<file path="config.mk">
export PLATFORM = ihp-sg13g2
export DESIGN_NAME = nios_btn_led_pio
export DESIGN_NICKNAME = d
export VERILOG_FILES = /design/src/rtl/nios_btn_led_pio_pkg.sv /design/src/rtl/nios_btn_led_pio_btn_debounce.sv /design/src/rtl/nios_btn_led_pio.sv
export SDC_FILE = /design/constraint.sdc
export NUM_CORES = 1
export LEC_CHECK = 0
export CORE_UTILIZATION = 66
export DETAILED_ROUTE_END_ITERATION = 10
export DONT_BUFFER_PORTS = 1
export GPL_TIMING_DRIVEN = 0
export HOLD_SLACK_MARGIN = 0.03
export PLACE_DENSITY = 0.87
export SYNTH_ARGS = -nofsm -noshare
export SYNTH_HDL_FRONTEND = slang
export SYNTH_SLANG_ARGS = --single-unit
export TNS_END_PERCENT = 10
</file>
<file path="constraint.sdc">
create_clock -name CLK12M -period 2.7 [get_ports CLK12M]
set_input_delay 0.135 -clock CLK12M [delete_from_list [all_inputs] [get_ports CLK12M]]
set_output_delay 0.135 -clock CLK12M [all_outputs]
set_load 0.03 [all_outputs]
</file>
<file path="src/rtl/nios_btn_led_pio_pkg.sv">
// Shared definitions for the Nios button/LED peripheral: register word addresses
// and edge-capture type encodings.
package nios_btn_led_pio_pkg;

  localparam logic [2:0] ADDR_DATA_IN  = 3'd0;
  localparam logic [2:0] ADDR_IRQ_MASK = 3'd1;
  localparam logic [2:0] ADDR_EDGE_CAP = 3'd2;
  localparam logic [2:0] ADDR_LED_DATA = 3'd3;
  localparam logic [2:0] ADDR_LED_MODE = 3'd4;

  typedef enum logic [1:0] {
    EDGE_RISE = 2'd0,
    EDGE_FALL = 2'd1,
    EDGE_BOTH = 2'd2
  } edge_type_e;

endpackage

</file>
<file path="src/rtl/nios_btn_led_pio_btn_debounce.sv">
// One button channel: 2-FF synchroniser with optional inversion, stability counter,
// debounced level and a one-cycle pulse on qualifying transitions of that level.
module btn_debounce
  import nios_btn_led_pio_pkg::*;
#(
  parameter int DEBOUNCE_CYC = 120000,
  parameter bit ACTIVE_LOW   = 1'b1,
  parameter int EDGE_TYPE    = 0
) (
  input  logic clk,
  input  logic rst,
  input  logic pin,
  output logic stable,
  output logic edge_pulse
);

  localparam int CW = $clog2(DEBOUNCE_CYC);
  localparam logic [CW-1:0] CNT_LAST = CW'(DEBOUNCE_CYC - 1);

  logic          meta;
  logic          sync;
  logic [CW-1:0] cnt;
  logic          accept;

  assign accept = (sync != stable) && (cnt == CNT_LAST);

  // NOTE: sequential state uses non-blocking assignments so every flop samples
  // pre-edge values, independent of block ordering.
  always_ff @(posedge clk or posedge rst) begin
    if (rst) begin
      meta   <= 1'b0;
      sync   <= 1'b0;
      stable <= 1'b0;
      cnt    <= '0;
    end else begin
      meta <= ACTIVE_LOW ? ~pin : pin;
      sync <= meta;
      if (sync == stable) begin
        cnt <= '0;
      end else if (accept) begin
        stable <= sync;
        cnt    <= '0;
      end else begin
        cnt <= cnt + 1'b1;
      end
    end
  end

  // The pulse coincides with the edge on which stable takes the new value.
  if (EDGE_TYPE == int'(EDGE_RISE)) begin : g_rise
    assign edge_pulse = accept & sync;
  end else if (EDGE_TYPE == int'(EDGE_FALL)) begin : g_fall
    assign edge_pulse = accept & ~sync;
  end else begin : g_both
    assign edge_pulse = accept;
  end

endmodule

</file>
<file path="src/rtl/nios_btn_led_pio.sv">
// Avalon-MM button/LED peripheral: debounced button inputs with maskable edge IRQ,
// and LEDs with per-bit direct or blink drive.
module nios_btn_led_pio
  import nios_btn_led_pio_pkg::*;
#(
  parameter int N_BTN          = 1,
  parameter int N_LED          = 8,
  parameter int BTN_ACTIVE_LOW = 1,
  parameter int DEBOUNCE_CYC   = 120000,
  parameter int BLINK_HALF_CYC = 3000000,
  parameter int EDGE_TYPE      = 0
) (
  input  logic             CLK12M,
  input  logic             RST_BTN,
  input  logic [2:0]       avs_address,
  input  logic             avs_read,
  input  logic             avs_write,
  input  logic [31:0]      avs_writedata,
  output logic [31:0]      avs_readdata,
  output logic             irq,
  input  logic [N_BTN-1:0] btn_in,
  output logic [N_LED-1:0] led_out
);

  if (N_BTN < 1 || N_BTN > 32) begin : g_bad_n_btn
    $error("N_BTN must be in 1..32");
  end
  if (N_LED < 1 || N_LED > 32) begin : g_bad_n_led
    $error("N_LED must be in 1..32");
  end
  if (DEBOUNCE_CYC < 2) begin : g_bad_debounce
    $error("DEBOUNCE_CYC must be >= 2");
  end
  if (BLINK_HALF_CYC < 2) begin : g_bad_blink
    $error("BLINK_HALF_CYC must be >= 2");
  end

  localparam int PW = $clog2(BLINK_HALF_CYC);
  localparam logic [PW-1:0] PRESC_LAST = PW'(BLINK_HALF_CYC - 1);

  logic [N_BTN-1:0] stable;
  logic [N_BTN-1:0] edge_set;
  logic [N_BTN-1:0] irq_mask;
  logic [N_BTN-1:0] edge_cap;
  logic [N_BTN-1:0] cap_clr;
  logic [N_LED-1:0] led_data;
  logic [N_LED-1:0] led_mode;
  logic [PW-1:0]    presc;
  logic             blink_phase;
  logic [31:0]      rd_value;
  logic             wd_unused;

  assign wd_unused = ^avs_writedata;

  for (genvar i = 0; i < N_BTN; i++) begin : g_btn
    btn_debounce #(
      .DEBOUNCE_CYC (DEBOUNCE_CYC),
      .ACTIVE_LOW   (BTN_ACTIVE_LOW != 0),
      .EDGE_TYPE    (EDGE_TYPE)
    ) u_debounce (
      .clk        (CLK12M),
      .rst        (RST_BTN),
      .pin        (btn_in[i]),
      .stable     (stable[i]),
      .edge_pulse (edge_set[i])
    );
  end

  assign cap_clr = (avs_write && avs_address == ADDR_EDGE_CAP) ?
                   avs_writedata[N_BTN-1:0] : '0;

  // NOTE: rd_value gets a default before the case so no path leaves it unassigned
  // (otherwise a latch is inferred).
  always_comb begin
    rd_value = '0;
    case (avs_address)
      ADDR_DATA_IN:  rd_value[N_BTN-1:0] = stable;
      ADDR_IRQ_MASK: rd_value[N_BTN-1:0] = irq_mask;
      ADDR_EDGE_CAP: rd_value[N_BTN-1:0] = edge_cap;
      ADDR_LED_DATA: rd_value[N_LED-1:0] = led_data;
      ADDR_LED_MODE: rd_value[N_LED-1:0] = led_mode;
      default:       rd_value = '0;
    endcase
  end

  // Register file and bus read; a same-cycle read sees the pre-write contents.
  always_ff @(posedge CLK12M or posedge RST_BTN) begin
    if (RST_BTN) begin
      irq_mask     <= '0;
      edge_cap     <= '0;
      led_data     <= '0;
      led_mode     <= '0;
      avs_readdata <= '0;
    end else begin
      avs_readdata <= avs_read ? rd_value : '0;
      edge_cap     <= (edge_cap & ~cap_clr) | edge_set;
      if (avs_write) begin
        case (avs_address)
          ADDR_IRQ_MASK: irq_mask <= avs_writedata[N_BTN-1:0];
          ADDR_LED_DATA: led_data <= avs_writedata[N_LED-1:0];
          ADDR_LED_MODE: led_mode <= avs_writedata[N_LED-1:0];
          default: ;
        endcase
      end
    end
  end

  // Free-running blink prescaler; LED_MODE writes do not disturb it.
  always_ff @(posedge CLK12M or posedge RST_BTN) begin
    if (RST_BTN) begin
      presc       <= '0;
      blink_phase <= 1'b0;
    end else if (presc == PRESC_LAST) begin
      presc       <= '0;
      blink_phase <= ~blink_phase;
    end else begin
      presc <= presc + 1'b1;
    end
  end

  always_ff @(posedge CLK12M or posedge RST_BTN) begin
    if (RST_BTN) begin
      irq     <= 1'b0;
      led_out <= '0;
    end else begin
      irq     <= |(edge_cap & irq_mask);
      led_out <= (led_data & ~led_mode) | (led_data & led_mode & {N_LED{blink_phase}});
    end
  end

endmodule

</file>
Yosys cells after proc, flatten, opt, wreduce, memory -nomap -nowiden
Index checks and enable logic that the tools add are counted.
Widths: inputs -> output; s select.
- $add $sub $neg: 2
- eq/ne operators: 8
- mux-type cells: 7
- bitwise logic cells: 13
- reduce and logical (&&, ||, !) cells: 7
- operators with widths (operator ; count):
    $mux 17 ; 2
    $and 8x8->8 ; 3
    $add 22x1->22 const B ; 1
    $eq 22x22->1 const B ; 1
    $mux 22 ; 1
    $add 17x1->17 const B ; 1
    $eq 17x17->1 const B ; 1
    $pmux 7 s2 ; 1
    $mux 8 ; 1
    $not 8->8 ; 1
    $or 8x8->8 ; 1
    $reduce_and 2->1 ; 4
    $eq 3x2->1 const B ; 2
    $pmux 1 s5 ; 1
    $not 1->1 ; 4
    $and 1x1->1 ; 3
    $eq 3x1->1 const B ; 1
    $eq 3x3->1 const B ; 1
    $logic_not 3->1 ; 1
    $logic_and 1x1->1 ; 2
    $eq 1x1->1 ; 1
    $mux 1 ; 1
    $ne 1x1->1 ; 1
    $or 1x1->1 ; 1
- bits in registers: 78
- bits of input ports: 40
- output and inout bits: 41
- word-level logic and storage cells: 50

Depth between registers and ports, before layout
Gate-level depths: netlist of the first run.
- depth in word-level cells: 6
- depth in mapped cells: 5
- depth with buffers taken out: 4

Modules after synthesis
Synthesis of the first run repeated with hierarchy kept, for this count alone.
- cell total of the unflattened synthesis: 341
- area, all modules: 6651.3 µm²
- by module, submodules not included (module ; times used ; cells each ; area each (µm²)):
    nios_btn_led_pio ; 1 ; 238 ; 4856.9
    btn_debounce ; 1 ; 103 ; 1794.4

Worst setup path before layout of the first run
No wires, ideal clock.
- path kind: register -> register
- start point: reg presc[1]
- end point: reg presc[19]
- library setup time: 0.124 ns
- arrival: 0.984 ns
- data required time: 2.576 ns
- setup slack: 1.592 ns
- stages on the path, launching flop included: 6
- buffers on the path: 1
- cell sequence: dfrbpq_1 nand4_1 or4_1 buf_4 or3_1 a21oi_1
- longest elaborated chain between the ends: 2
- ends and longest elaborated chain (element ; RTL line ; source):
    start, declared ; nios_btn_led_pio.sv:48 ; logic [PW-1:0] presc;
    start signal, assigned ; nios_btn_led_pio.sv:117 ; presc <= presc + 1'b1;
    $add 22x1->22 / $eq 22x22->1 (equally long branches) ; nios_btn_led_pio.sv:117, nios_btn_led_pio.sv:113 ;
    $mux 22 * ; nios_btn_led_pio.sv:113 ; end else if (presc == PRESC_LAST) begin
Every way passes the cells marked *; elsewhere a longest branch is shown, timed or not.
A chain may end at the register's enable or synchronous reset.

Worst setup path after layout of the first run
Ends and elaborated chain as after synthesis.

==> flow_summary.yaml, run 1 <==
status:
  outcome: "finished, violations left"
  failed_checks: "fanout limit"
clock_tree:
  clkSlewWorstSetupHoldPaths_ps: 40
  cts_sinks: 78
  cts_inserted_buffers: 17
  clock_insertion_delay_at_the_later_pin_of_the_skew_report_ps: 330
  cts_tree: "built"
  postCtsSetupRepairBufs: 0
  max-clock-path-buffers: 2
  cts_root_buffer: "buf_4"
  cts_htree_levels: 4
global_route:
  gr-max-usage-layer: "Metal2"
  globalRouteOverflowTotal: 0
  grt_antenna_before_repair: 0
  wire_length_of_the_first_global_routing_pass_um: 16950
  grt_use_metal3: 0.1249
  grt_max_degree: 17
  grt_pass1_vias: 2555
  use_metal4: 0
  metal2_usage: 0.2307
  globalRouteTotalUtil: 0.08569
placement:
  place.detailed.hpwl_um: 7260
  dpl_worst_slack_ps: 1246
  global_placement_routability_congestion: 0.5036
  buffer_ports.inserted: 0
  placedInstanceArea_mm2: 0.006742
power:
  power.clock.fraction: 0.281
  leakage_nw: 172.9
  ir_worst_vdd_uv: 2146
  total_switching_power_mw: 0.4433
  pwr-share-seq: 0.663
  combinationalPowerShare: 0.056
  power.density_mw_per_mm2: 357.7
  switching_fraction: 0.1677
  intPower_mw: 2.200
timing:
  hold_viol: 0
  tns_ps: 0
  rsz0062_at_grt: "false"
  maxSlewHeadroom: 0.8712
  highest_achievable_clock_rate_ghz: 0.6739
  period_needed_ps: 1484
  timing.clock.skew_ps: 6.872
  setup_violations: 0
  final.hold.worst_slack_ps: 38.81
  worst-slew-pin-transition_ps: 322.9
  number_of_max_fanout_violations_in_the_final_report: 1
  timing.final.crit_share: 0.5496
  report.final.slew_viol_count: 0
  layout_setup_ws_ps: 1216
setup_path:
  path_class: "reg2reg"
  critical_path.max_stage_delay_ps: 340
  maximum_fanout_along_the_worst_path: 8
  critPathTopFamily: "simple AND/OR/NAND/NOR gates"
  cp.required_ps: 2900
  timing.critical_path.buf_inv: 2
  setup.worst_path.end_class: "flip-flop"
  critPathSlowestCell: "or4_1"
  critical_path.cell_chain: "nand4_1, or4_1, buf_4, buf_1, or3_1, a21oi_1"
  worst_ep_arrival_time_ps: 1690
  timing.critical_path.from_type: "flip-flop"
floorplan:
  fp.dieH_um: 133.8
  floorplan.initialDensity: 0.6923
  die-area_mm2: 0.01789
  tapcell.inserted: 0
  floorplan.core_area_mm2: 0.009299
  chipWidth_um: 133.8
  ios: 81
  fp-row-count: 25
finish:
  final_design_area_no_fill_mm2: 0.007390
  layout-drive-gt1-share: 0.04902
  antennaDiodeCount: 0
  nets: 448
  layout_fillers: 328
  flow.area_growth_from_synthesis_pct: 14.80
detailed_routing:
  antenna_left: 0
  drt-initial-drc-count: 149
  wirelength_um: 10560
  overall_via_count_from_detail_route: 2506
  drt_first_pass_iters: 4
  avgViaCountPerCell: 6.142
  drt_wl_cell_um: 25.87
  route.detailed.drc: 0
yosys:
  post_syn_area_mm2: 0.006437
  synth.avg_cell_area_um2: 19.39
  yosys-top-cells-area: "dfrbpq_1, mux2_1, xnor2_1"
  synth_sequential_area_ratio: 0.5936
  synth_seq_cells: 78
  synth_top_area_frac: 0.5936
  yosys.area.top_type: "dfrbpq_1"
  yosysWarningCount: 1
  synth.lib_cells_used.distinct: 28
  netlist_instances: 332
worst_hold_path:
  min_delay_path_class: "in2reg"
flow_run:
  maxCapViolations: 0
==> logic make-up (layout without fill, tap and decap cells) <==
logic type | Yosys count | in the layout | share of synthesized area
and+or+nand+nor | 132 | 132 | 0.1908
DFF | 78 | 78 | 0.5936
buffers and inverters | 45 | 98 | 0.04876
xor gates and xnor gates | 33 | 33 | 0.07441
AOI/OAI and AO/OA | 23 | 23 | 0.03491
muxes | 20 | 20 | 0.05637
other | 1 | 24 | 0.001127
==> timing repair <==
item / in CTS / in global routing
gates resized for setup: 0 / 0
hold buffers: 15 / 0
hold endpoints to repair: 27 / 0
==> synthesized netlist by cell type (all sizes together) <==
cell type / n
a21o: 1
a21oi: 6
a22oi: 7
and2: 15
and3: 2
and4: 4
buf: 33
dfrbpq: 78
inv: 12
mux2: 20
nand2: 13
nand2b: 12
nand3: 13
nand3b: 1
nand4: 13
nor2: 26
nor2b: 13
nor3: 6
nor4: 8
o21ai: 9
or3: 5
or4: 1
tielo: 1
xnor2: 24
xor2: 9
==> area by class of cell <==
cell class | count | area, µm² | area share
clock inverter | 2 | 10.89 | 0.001473
timing repair buffer | 34 | 382.8 | 0.05180
inverter | 12 | 65.32 | 0.008839
buffer | 33 | 248.6 | 0.03364
clock buffer | 17 | 391.9 | 0.05303
tie | 24 | 174.2 | 0.02357
multi-input combinational | 208 | 2295 | 0.3106
sequential | 78 | 3821 | 0.5171
==> per-stage QoR <==
stage	utilization	cells	power [mW]
4_1_cts	0.7947	408	2.636
3_5_place_dp	0.7251	374	1.889
6_report	0.7947	408	2.643
3_3_place_gp	0.7102	355	1.882
2_1_floorplan	-	355	1.858
5_1_grt	0.7947	408	2.723
==> worst reg2reg max path: stages (launching register included) <==
cell,delay [ps]
dfrbpq_1,230
nand4_1,280
or4_1,340
buf_4,110
buf_1,150
or3_1,170
a21oi_1,70
==> metal layers <==
metal   vias up  routed length (µm)
Metal1     1300                   -
Metal2     1154                6045
Metal3       52                4339
Metal4        0                 170
Metal5        -                   0
==> final timing paths <==
path | from | endpoint | slack [ps] | cells past startpoint
worst max register to register | presc[1] | presc[19] | 1220 | 6
worst min register to register | g_btn[0].u_debounce.meta | g_btn[0].u_debounce.sync | 190 | 0
worst max-delay path | presc[1] | presc[19] | 1220 | 6
min in group asynchronous | RST_BTN | presc[5] | 130 | 2
worst min-delay path | avs_address[2] | edge_cap | 40 | 4
max in group asynchronous | RST_BTN | presc[9] | 2020 | 4
==> power by group through the flow <==
stage | clock network, mW | logic, mW | registers, mW
finish | 0.743 | 0.149 | 1.75
global route | 0.803 | 0.162 | 1.76
CTS | 0.743 | 0.143 | 1.75
detailed placement | 0 | 0.124 | 1.76
global placement | 0 | 0.115 | 1.77
floorplan | 0 | 0.105 | 1.75
==> flip-flops by register name, indices dropped and copies added, names as in the netlist <==
signal	cells
led_mode	8
g_btn.u_debounce.stable	1
g_btn.u_debounce.cnt	17
g_btn.u_debounce.sync	1
g_btn.u_debounce.meta	1
irq_mask	1
blink_phase	1
led_data	8
irq	1
edge_cap	1
led_out	8
presc	22
avs_readdata	8
==> cell usage in the layout (no fill, tap or decap), types with 14 or more instances in the layout <==
| cell | n |
|---|---|
| dfrbpq_1 | 78 |
| buf_8 | 16 |
| nor2_1 | 26 |
| dlygate4sd3_1 | 15 |
| mux2_1 | 20 |
| and2_1 | 15 |
| inv_1 | 14 |
| xnor2_1 | 24 |
| buf_1 | 50 |
| tielo | 24 |
Power figures use the tool's default switching activity.
==> run 2, diff against run 1 <==
Settings changed: CORE_UTILIZATION 66 to 61, PLACE_DENSITY 0.87 to 0.81.
Clock period 2.7 ns to 1.45 ns, I/O delays scaled along.
==> flow_summary.yaml, run 2 (synthesis gave the netlist of run 1 again) <==
flow_run:
  maxCapViolations: 0
clock_tree:
  cts_inserted_buffers: 17
  cts_sinks: 78
  cts_root_buffer: "buf_4"
  clock_insertion_delay_at_the_later_pin_of_the_skew_report_ps: 330
  clkSlewWorstSetupHoldPaths_ps: 30
  cts_htree_levels: 4
  cts_tree: "built"
  max-clock-path-buffers: 2
detailed_routing:
  metal4_wirelength_um: 206
  antenna_left: 0
  overall_via_count_from_detail_route: 2447
  drt_first_pass_iters: 4
  drt_wl_cell_um: 24.54
  avgViaCountPerCell: 5.911
  metal2_length_um: 5746
  drt-initial-drc-count: 100
  wirelength_um: 10160
  dr_wl_metal3_um: 4207
  route.detailed.drc: 0
finish:
  layoutNonFillerInstCount: 414
  largest_register: "presc"
  nets: 454
  layout-drive-gt1-share: 0.05797
  flow.area_growth_from_synthesis_pct: 16.01
  biggestRegsByFlops: "presc: 22 flops, g_btn.u_debounce.cnt: 17 flops"
  largest_reg_flops: 22
  layout.cells.most_common: "dfrbpq_1"
  fin_util: 0.7432
  antennaDiodeCount: 0
  final_design_area_no_fill_mm2: 0.007468
  layout.cells.most_common_list: "dfrbpq_1, buf_1, nor2_1"
global_route:
  grt_pass1_vias: 2490
  globalRouteTotalUtil: 0.07646
  grt_antenna_before_repair: 0
  grt_use_metal3: 0.1119
  grt_max_degree: 17
  wire_length_of_the_first_global_routing_pass_um: 16270
  gr-max-usage-layer: "Metal2"
  metal2_usage: 0.2033
  use_metal4: 0.002682
  globalRouteOverflowTotal: 0
setup_path:
  timing.critical_path.from_type: "flip-flop"
  worst_ep_arrival_time_ps: 1520
  path_class: "reg2reg"
  setup.worst_path.end_class: "flip-flop"
  cp.required_ps: 1650
  maximum_fanout_along_the_worst_path: 8
placement:
  placed_cells_incl_taps: 374
  buffer_ports.inserted: 0
  global_placement_routability_congestion: 0.5370
  place.detailed.hpwl_um: 7215
  placedInstanceArea_mm2: 0.006744
timing:
  setup_violations: 0
  timing.clock.skew_ps: 5.114
  timing.final.crit_share: 0.9131
  hold_viol: 0
  worst-slew-pin-transition_ps: 311.3
  highest_achievable_clock_rate_ghz: 0.7553
  report.final.slew_viol_count: 0
  maxSlewHeadroom: 0.8758
  period_needed_ps: 1324
  tns_ps: 0
  number_of_max_fanout_violations_in_the_final_report: 1
  rsz0062_at_grt: "false"
floorplan:
  fp.dieH_um: 137.7
  ios: 81
  fp-row-count: 26
  die-area_mm2: 0.01897
  floorplan.initialDensity: 0.6407
  tapcell.inserted: 0
  chipWidth_um: 137.7
  floorplan.core_area_mm2: 0.01005
power:
  combinationalPowerShare: 0.057
  total_switching_power_mw: 0.8045
  pwr-share-seq: 0.665
  power.clock.fraction: 0.278
  ir_worst_vdd_uv: 8702
  leakage_nw: 213.2
  intPower_mw: 4.101
  power.density_mw_per_mm2: 656.9
  switching_fraction: 0.1640
status:
  outcome: "finished, violations left"
  failed_checks: "fanout limit"
worst_hold_path:
  min_delay_path_class: "in2reg"
-- run 2: changes by cell type in the layout (fill, tap and decap cells not counted), sizes merged --
cell	change
buf	+4
dlygate4sd3	+2
-- run 2: layout make-up --
type,instances,area (µm²)
flip-flops and latches,78,3821
fillers,397,2580
multi-input cells,208,2306
repair buffers,40,448.2
clock buffers,17,391.9
plain buffers,33,248.6
tie cells,24,174.2
inverters,12,67.13
clock inverters,2,10.89
-- run 2: worst paths after layout --
| path | startpoint | depth (start not counted) | end | slack, ps |
|---|---|---|---|---|
| max | presc[5] | 6 | presc[19] | 130 |
| min in group asynchronous | RST_BTN | 3 | presc[5] | 420 |
| min | avs_address[0] | 4 | avs_readdata[0] | 70 |
| max reg2reg | presc[5] | 6 | presc[19] | 130 |
| max in group asynchronous | RST_BTN | 5 | g_btn[0].u_debounce.cnt[5] | 490 |
| min reg2reg | g_btn[0].u_debounce.meta | 0 | g_btn[0].u_debounce.sync | 190 |
-- run 2: power groups by stage --
stage | Combinational, mW | Clock, mW | Sequential, mW
detailed placement | 0.230 | 0 | 3.29
CTS | 0.271 | 1.39 | 3.26
global route | 0.305 | 1.47 | 3.27
floorplan | 0.196 | 0 | 3.26
finish | 0.279 | 1.36 | 3.26
global placement | 0.212 | 0 | 3.28
-- run 2: through the flow --
step	setup slack, ps	hold WS [ps]	power, mW
floorplan	342.3	123.3	3.454
CTS	9.046	46.23	4.923
global placement	183.3	124.9	3.497
global route	8.013	48.34	5.054
detailed placement	26.02	124.3	3.518
finish	126.0	65.56	4.906
-- run 2: worst max-delay path: stages, from the launching register on --
cell,delay (ps)
dfrbpq_1,230
nand4_1,240
or4_1,280
buf_4,110
buf_2,120
or3_1,160
a21oi_1,70
-- run 2: what timing repair did --
item / in CTS / in global routing
gates resized for setup: 0 / 2
setup endpoints to repair: 0 / 9
setup buffers: 0 / 4
hold buffers: 17 / 0
endpoints found under the hold margin: 29 / 0
-- run 2: routing by layer --
layer,share of wire,vias up
Metal2,0.57,1085
Metal3,0.41,46
Metal4,0.020,2
Metal5,0.000098,-
Metal1,-,1314
==> run 3, diff against run 2 <==
Settings changed: PLACE_DENSITY 0.81 to 0.91.
==> flow_summary.yaml, run 3 (synthesis gave the netlist of run 1 again) <==
global_route:
  grt_pass1_vias: 2605
  grt_max_degree: 17
  wire_length_of_the_first_global_routing_pass_um: 17910
  grt_antenna_before_repair: 0
  globalRouteOverflowTotal: 0
  globalRouteTotalUtil: 0.08523
finish:
  nets: 452
  largest_register: "presc"
  flow.area_growth_from_synthesis_pct: 15.61
  largest_reg_flops: 22
  fin_util: 0.7407
  layout.cells.most_common: "dfrbpq_1"
  layout-drive-gt1-share: 0.05583
  layout.cells.most_common_list: "dfrbpq_1, buf_1, nor2_1"
  antennaDiodeCount: 0
  biggestRegsByFlops: "presc: 22 flops, g_btn.u_debounce.cnt: 17 flops"
  layoutNonFillerInstCount: 412
floorplan:
  floorplan.initialDensity: 0.6407
  fp.dieH_um: 137.7
  tapcell.inserted: 0
  ios: 81
  floorplan.core_area_mm2: 0.01005
  die-area_mm2: 0.01897
  fp-row-count: 26
  chipWidth_um: 137.7
detailed_routing:
  drt-initial-drc-count: 179
  antenna_left: 0
  route.detailed.drc: 0
  drt_first_pass_iters: 4
  drt_wl_cell_um: 27.93
  overall_via_count_from_detail_route: 2633
  wirelength_um: 11510
  avgViaCountPerCell: 6.391
timing:
  hold_viol: 0
  setup_violations: 0
  number_of_max_fanout_violations_in_the_final_report: 1
  report.final.slew_viol_count: 0
  highest_achievable_clock_rate_ghz: 0.7572
  worst-slew-pin-transition_ps: 341.8
  maxSlewHeadroom: 0.8637
  layout_setup_ws_ps: 129.4
  rsz0062_at_grt: "false"
  timing.final.crit_share: 0.9108
  timing.clock.skew_ps: 8.971
  tns_ps: 0
  period_needed_ps: 1321
placement:
  place.detailed.hpwl_um: 7432
  dpl_worst_slack_ps: 8.999
  placed_cells_incl_taps: 375
  global_placement_routability_congestion: 0.5338
  buffer_ports.inserted: 0
setup_path:
  crit-reg2reg-launch: "presc[0]"
  worst_ep_arrival_time_ps: 1530
  path_class: "reg2reg"
  worst_r2r_endpoint: "presc[19]"
  cp.required_ps: 1660
  timing.critical_path.from_type: "flip-flop"
  reg2regPathDepth: 6
  setup.worst_path.end_class: "flip-flop"
  worst-r2r-setup-slack_ps: 130
  endpoint: "presc[19]"
  maximum_fanout_along_the_worst_path: 8
  worstSetupStartpoint: "presc[0]"
clock_tree:
  cts_tree: "built"
  clock_insertion_delay_at_the_later_pin_of_the_skew_report_ps: 340
  cts_inserted_buffers: 17
  max-clock-path-buffers: 2
  cts_htree_levels: 4
  cts_sinks: 78
  clkSlewWorstSetupHoldPaths_ps: 30
  cts_root_buffer: "buf_4"
status:
  outcome: "finished, violations left"
  failed_checks: "fanout limit"
power:
  intPower_mw: 4.097
  leakage_nw: 221.0
  switching_fraction: 0.1668
  power.clock.fraction: 0.278
  power.density_mw_per_mm2: 660.7
  pwr-share-seq: 0.664
  ir_worst_vdd_uv: 6638
  combinationalPowerShare: 0.057
  total_switching_power_mw: 0.8204
  report.power.total_mw: 4.917
flow_run:
  maxCapViolations: 0
worst_hold_path:
  min_delay_path_class: "in2reg"
[run 3: area by class of cell]
type | instances | area (µm²)
fillers | 363 | 2605
multi-input cells | 208 | 2306
flip-flops and latches | 78 | 3821
clock inverters | 2 | 10.89
clock buffers | 17 | 391.9
plain buffers | 33 | 248.6
repair buffers | 38 | 422.8
inverters | 12 | 67.13
tie cells | 24 | 174.2
[run 3: worst max-delay path, cell delays in order, from the launching register on]
cell      delay [ps]
dfrbpq_1         250
nand4_1          140
or4_1            290
buf_4            110
buf_1            150
or3_1            180
a21oi_1           70
[run 3: how the worst min path moves through the flow]
stage                               endpoint  cells after the start      startpoint
finish                       avs_readdata[5]                      4  avs_address[1]
global route                 avs_readdata[4]                      4  avs_address[1]
global placement    g_btn[0].u_debounce.meta                      1          btn_in
detailed placement  g_btn[0].u_debounce.meta                      1          btn_in
CTS                          avs_readdata[5]                      4  avs_address[1]
floorplan           g_btn[0].u_debounce.meta                      1          btn_in
[run 3: stage by stage]
stage / hold WS, ps / area, µm²
final: 94.96 / 7443
after global routing: 74.92 / 7443
after CTS: 59.03 / 7423
after detailed placement: 129.3 / 6751
after global placement: 126.2 / 6606
after floorplan: 123.3 / 6606
[run 3: power by group through the flow]
| stage | registers (mW) | clock network, mW | logic [mW] |
|---|---|---|---|
| CTS | 3.26 | 1.38 | 0.269 |
| finish | 3.27 | 1.37 | 0.282 |
| global placement | 3.28 | 0 | 0.211 |
| global route | 3.28 | 1.47 | 0.306 |
| detailed placement | 3.29 | 0 | 0.232 |
| floorplan | 3.26 | 0 | 0.196 |
[run 3: timing repair]
action / in CTS / in global routing
gates resized for setup: 0 / 2
setup buffers: 1 / 1
endpoints found under the hold margin: 27 / 0
hold buffers: 16 / 0
setup endpoints to repair: 1 / 9
pin swaps: 0 / 1
[run 3: layer usage]
metal	routed length [µm]	track usage	vias up
Metal1	-	-	1310
Metal2	6041	0.2265	1197
Metal3	4689	0.1188	119
Metal4	729	0.01097	7
Metal5	46	0	-
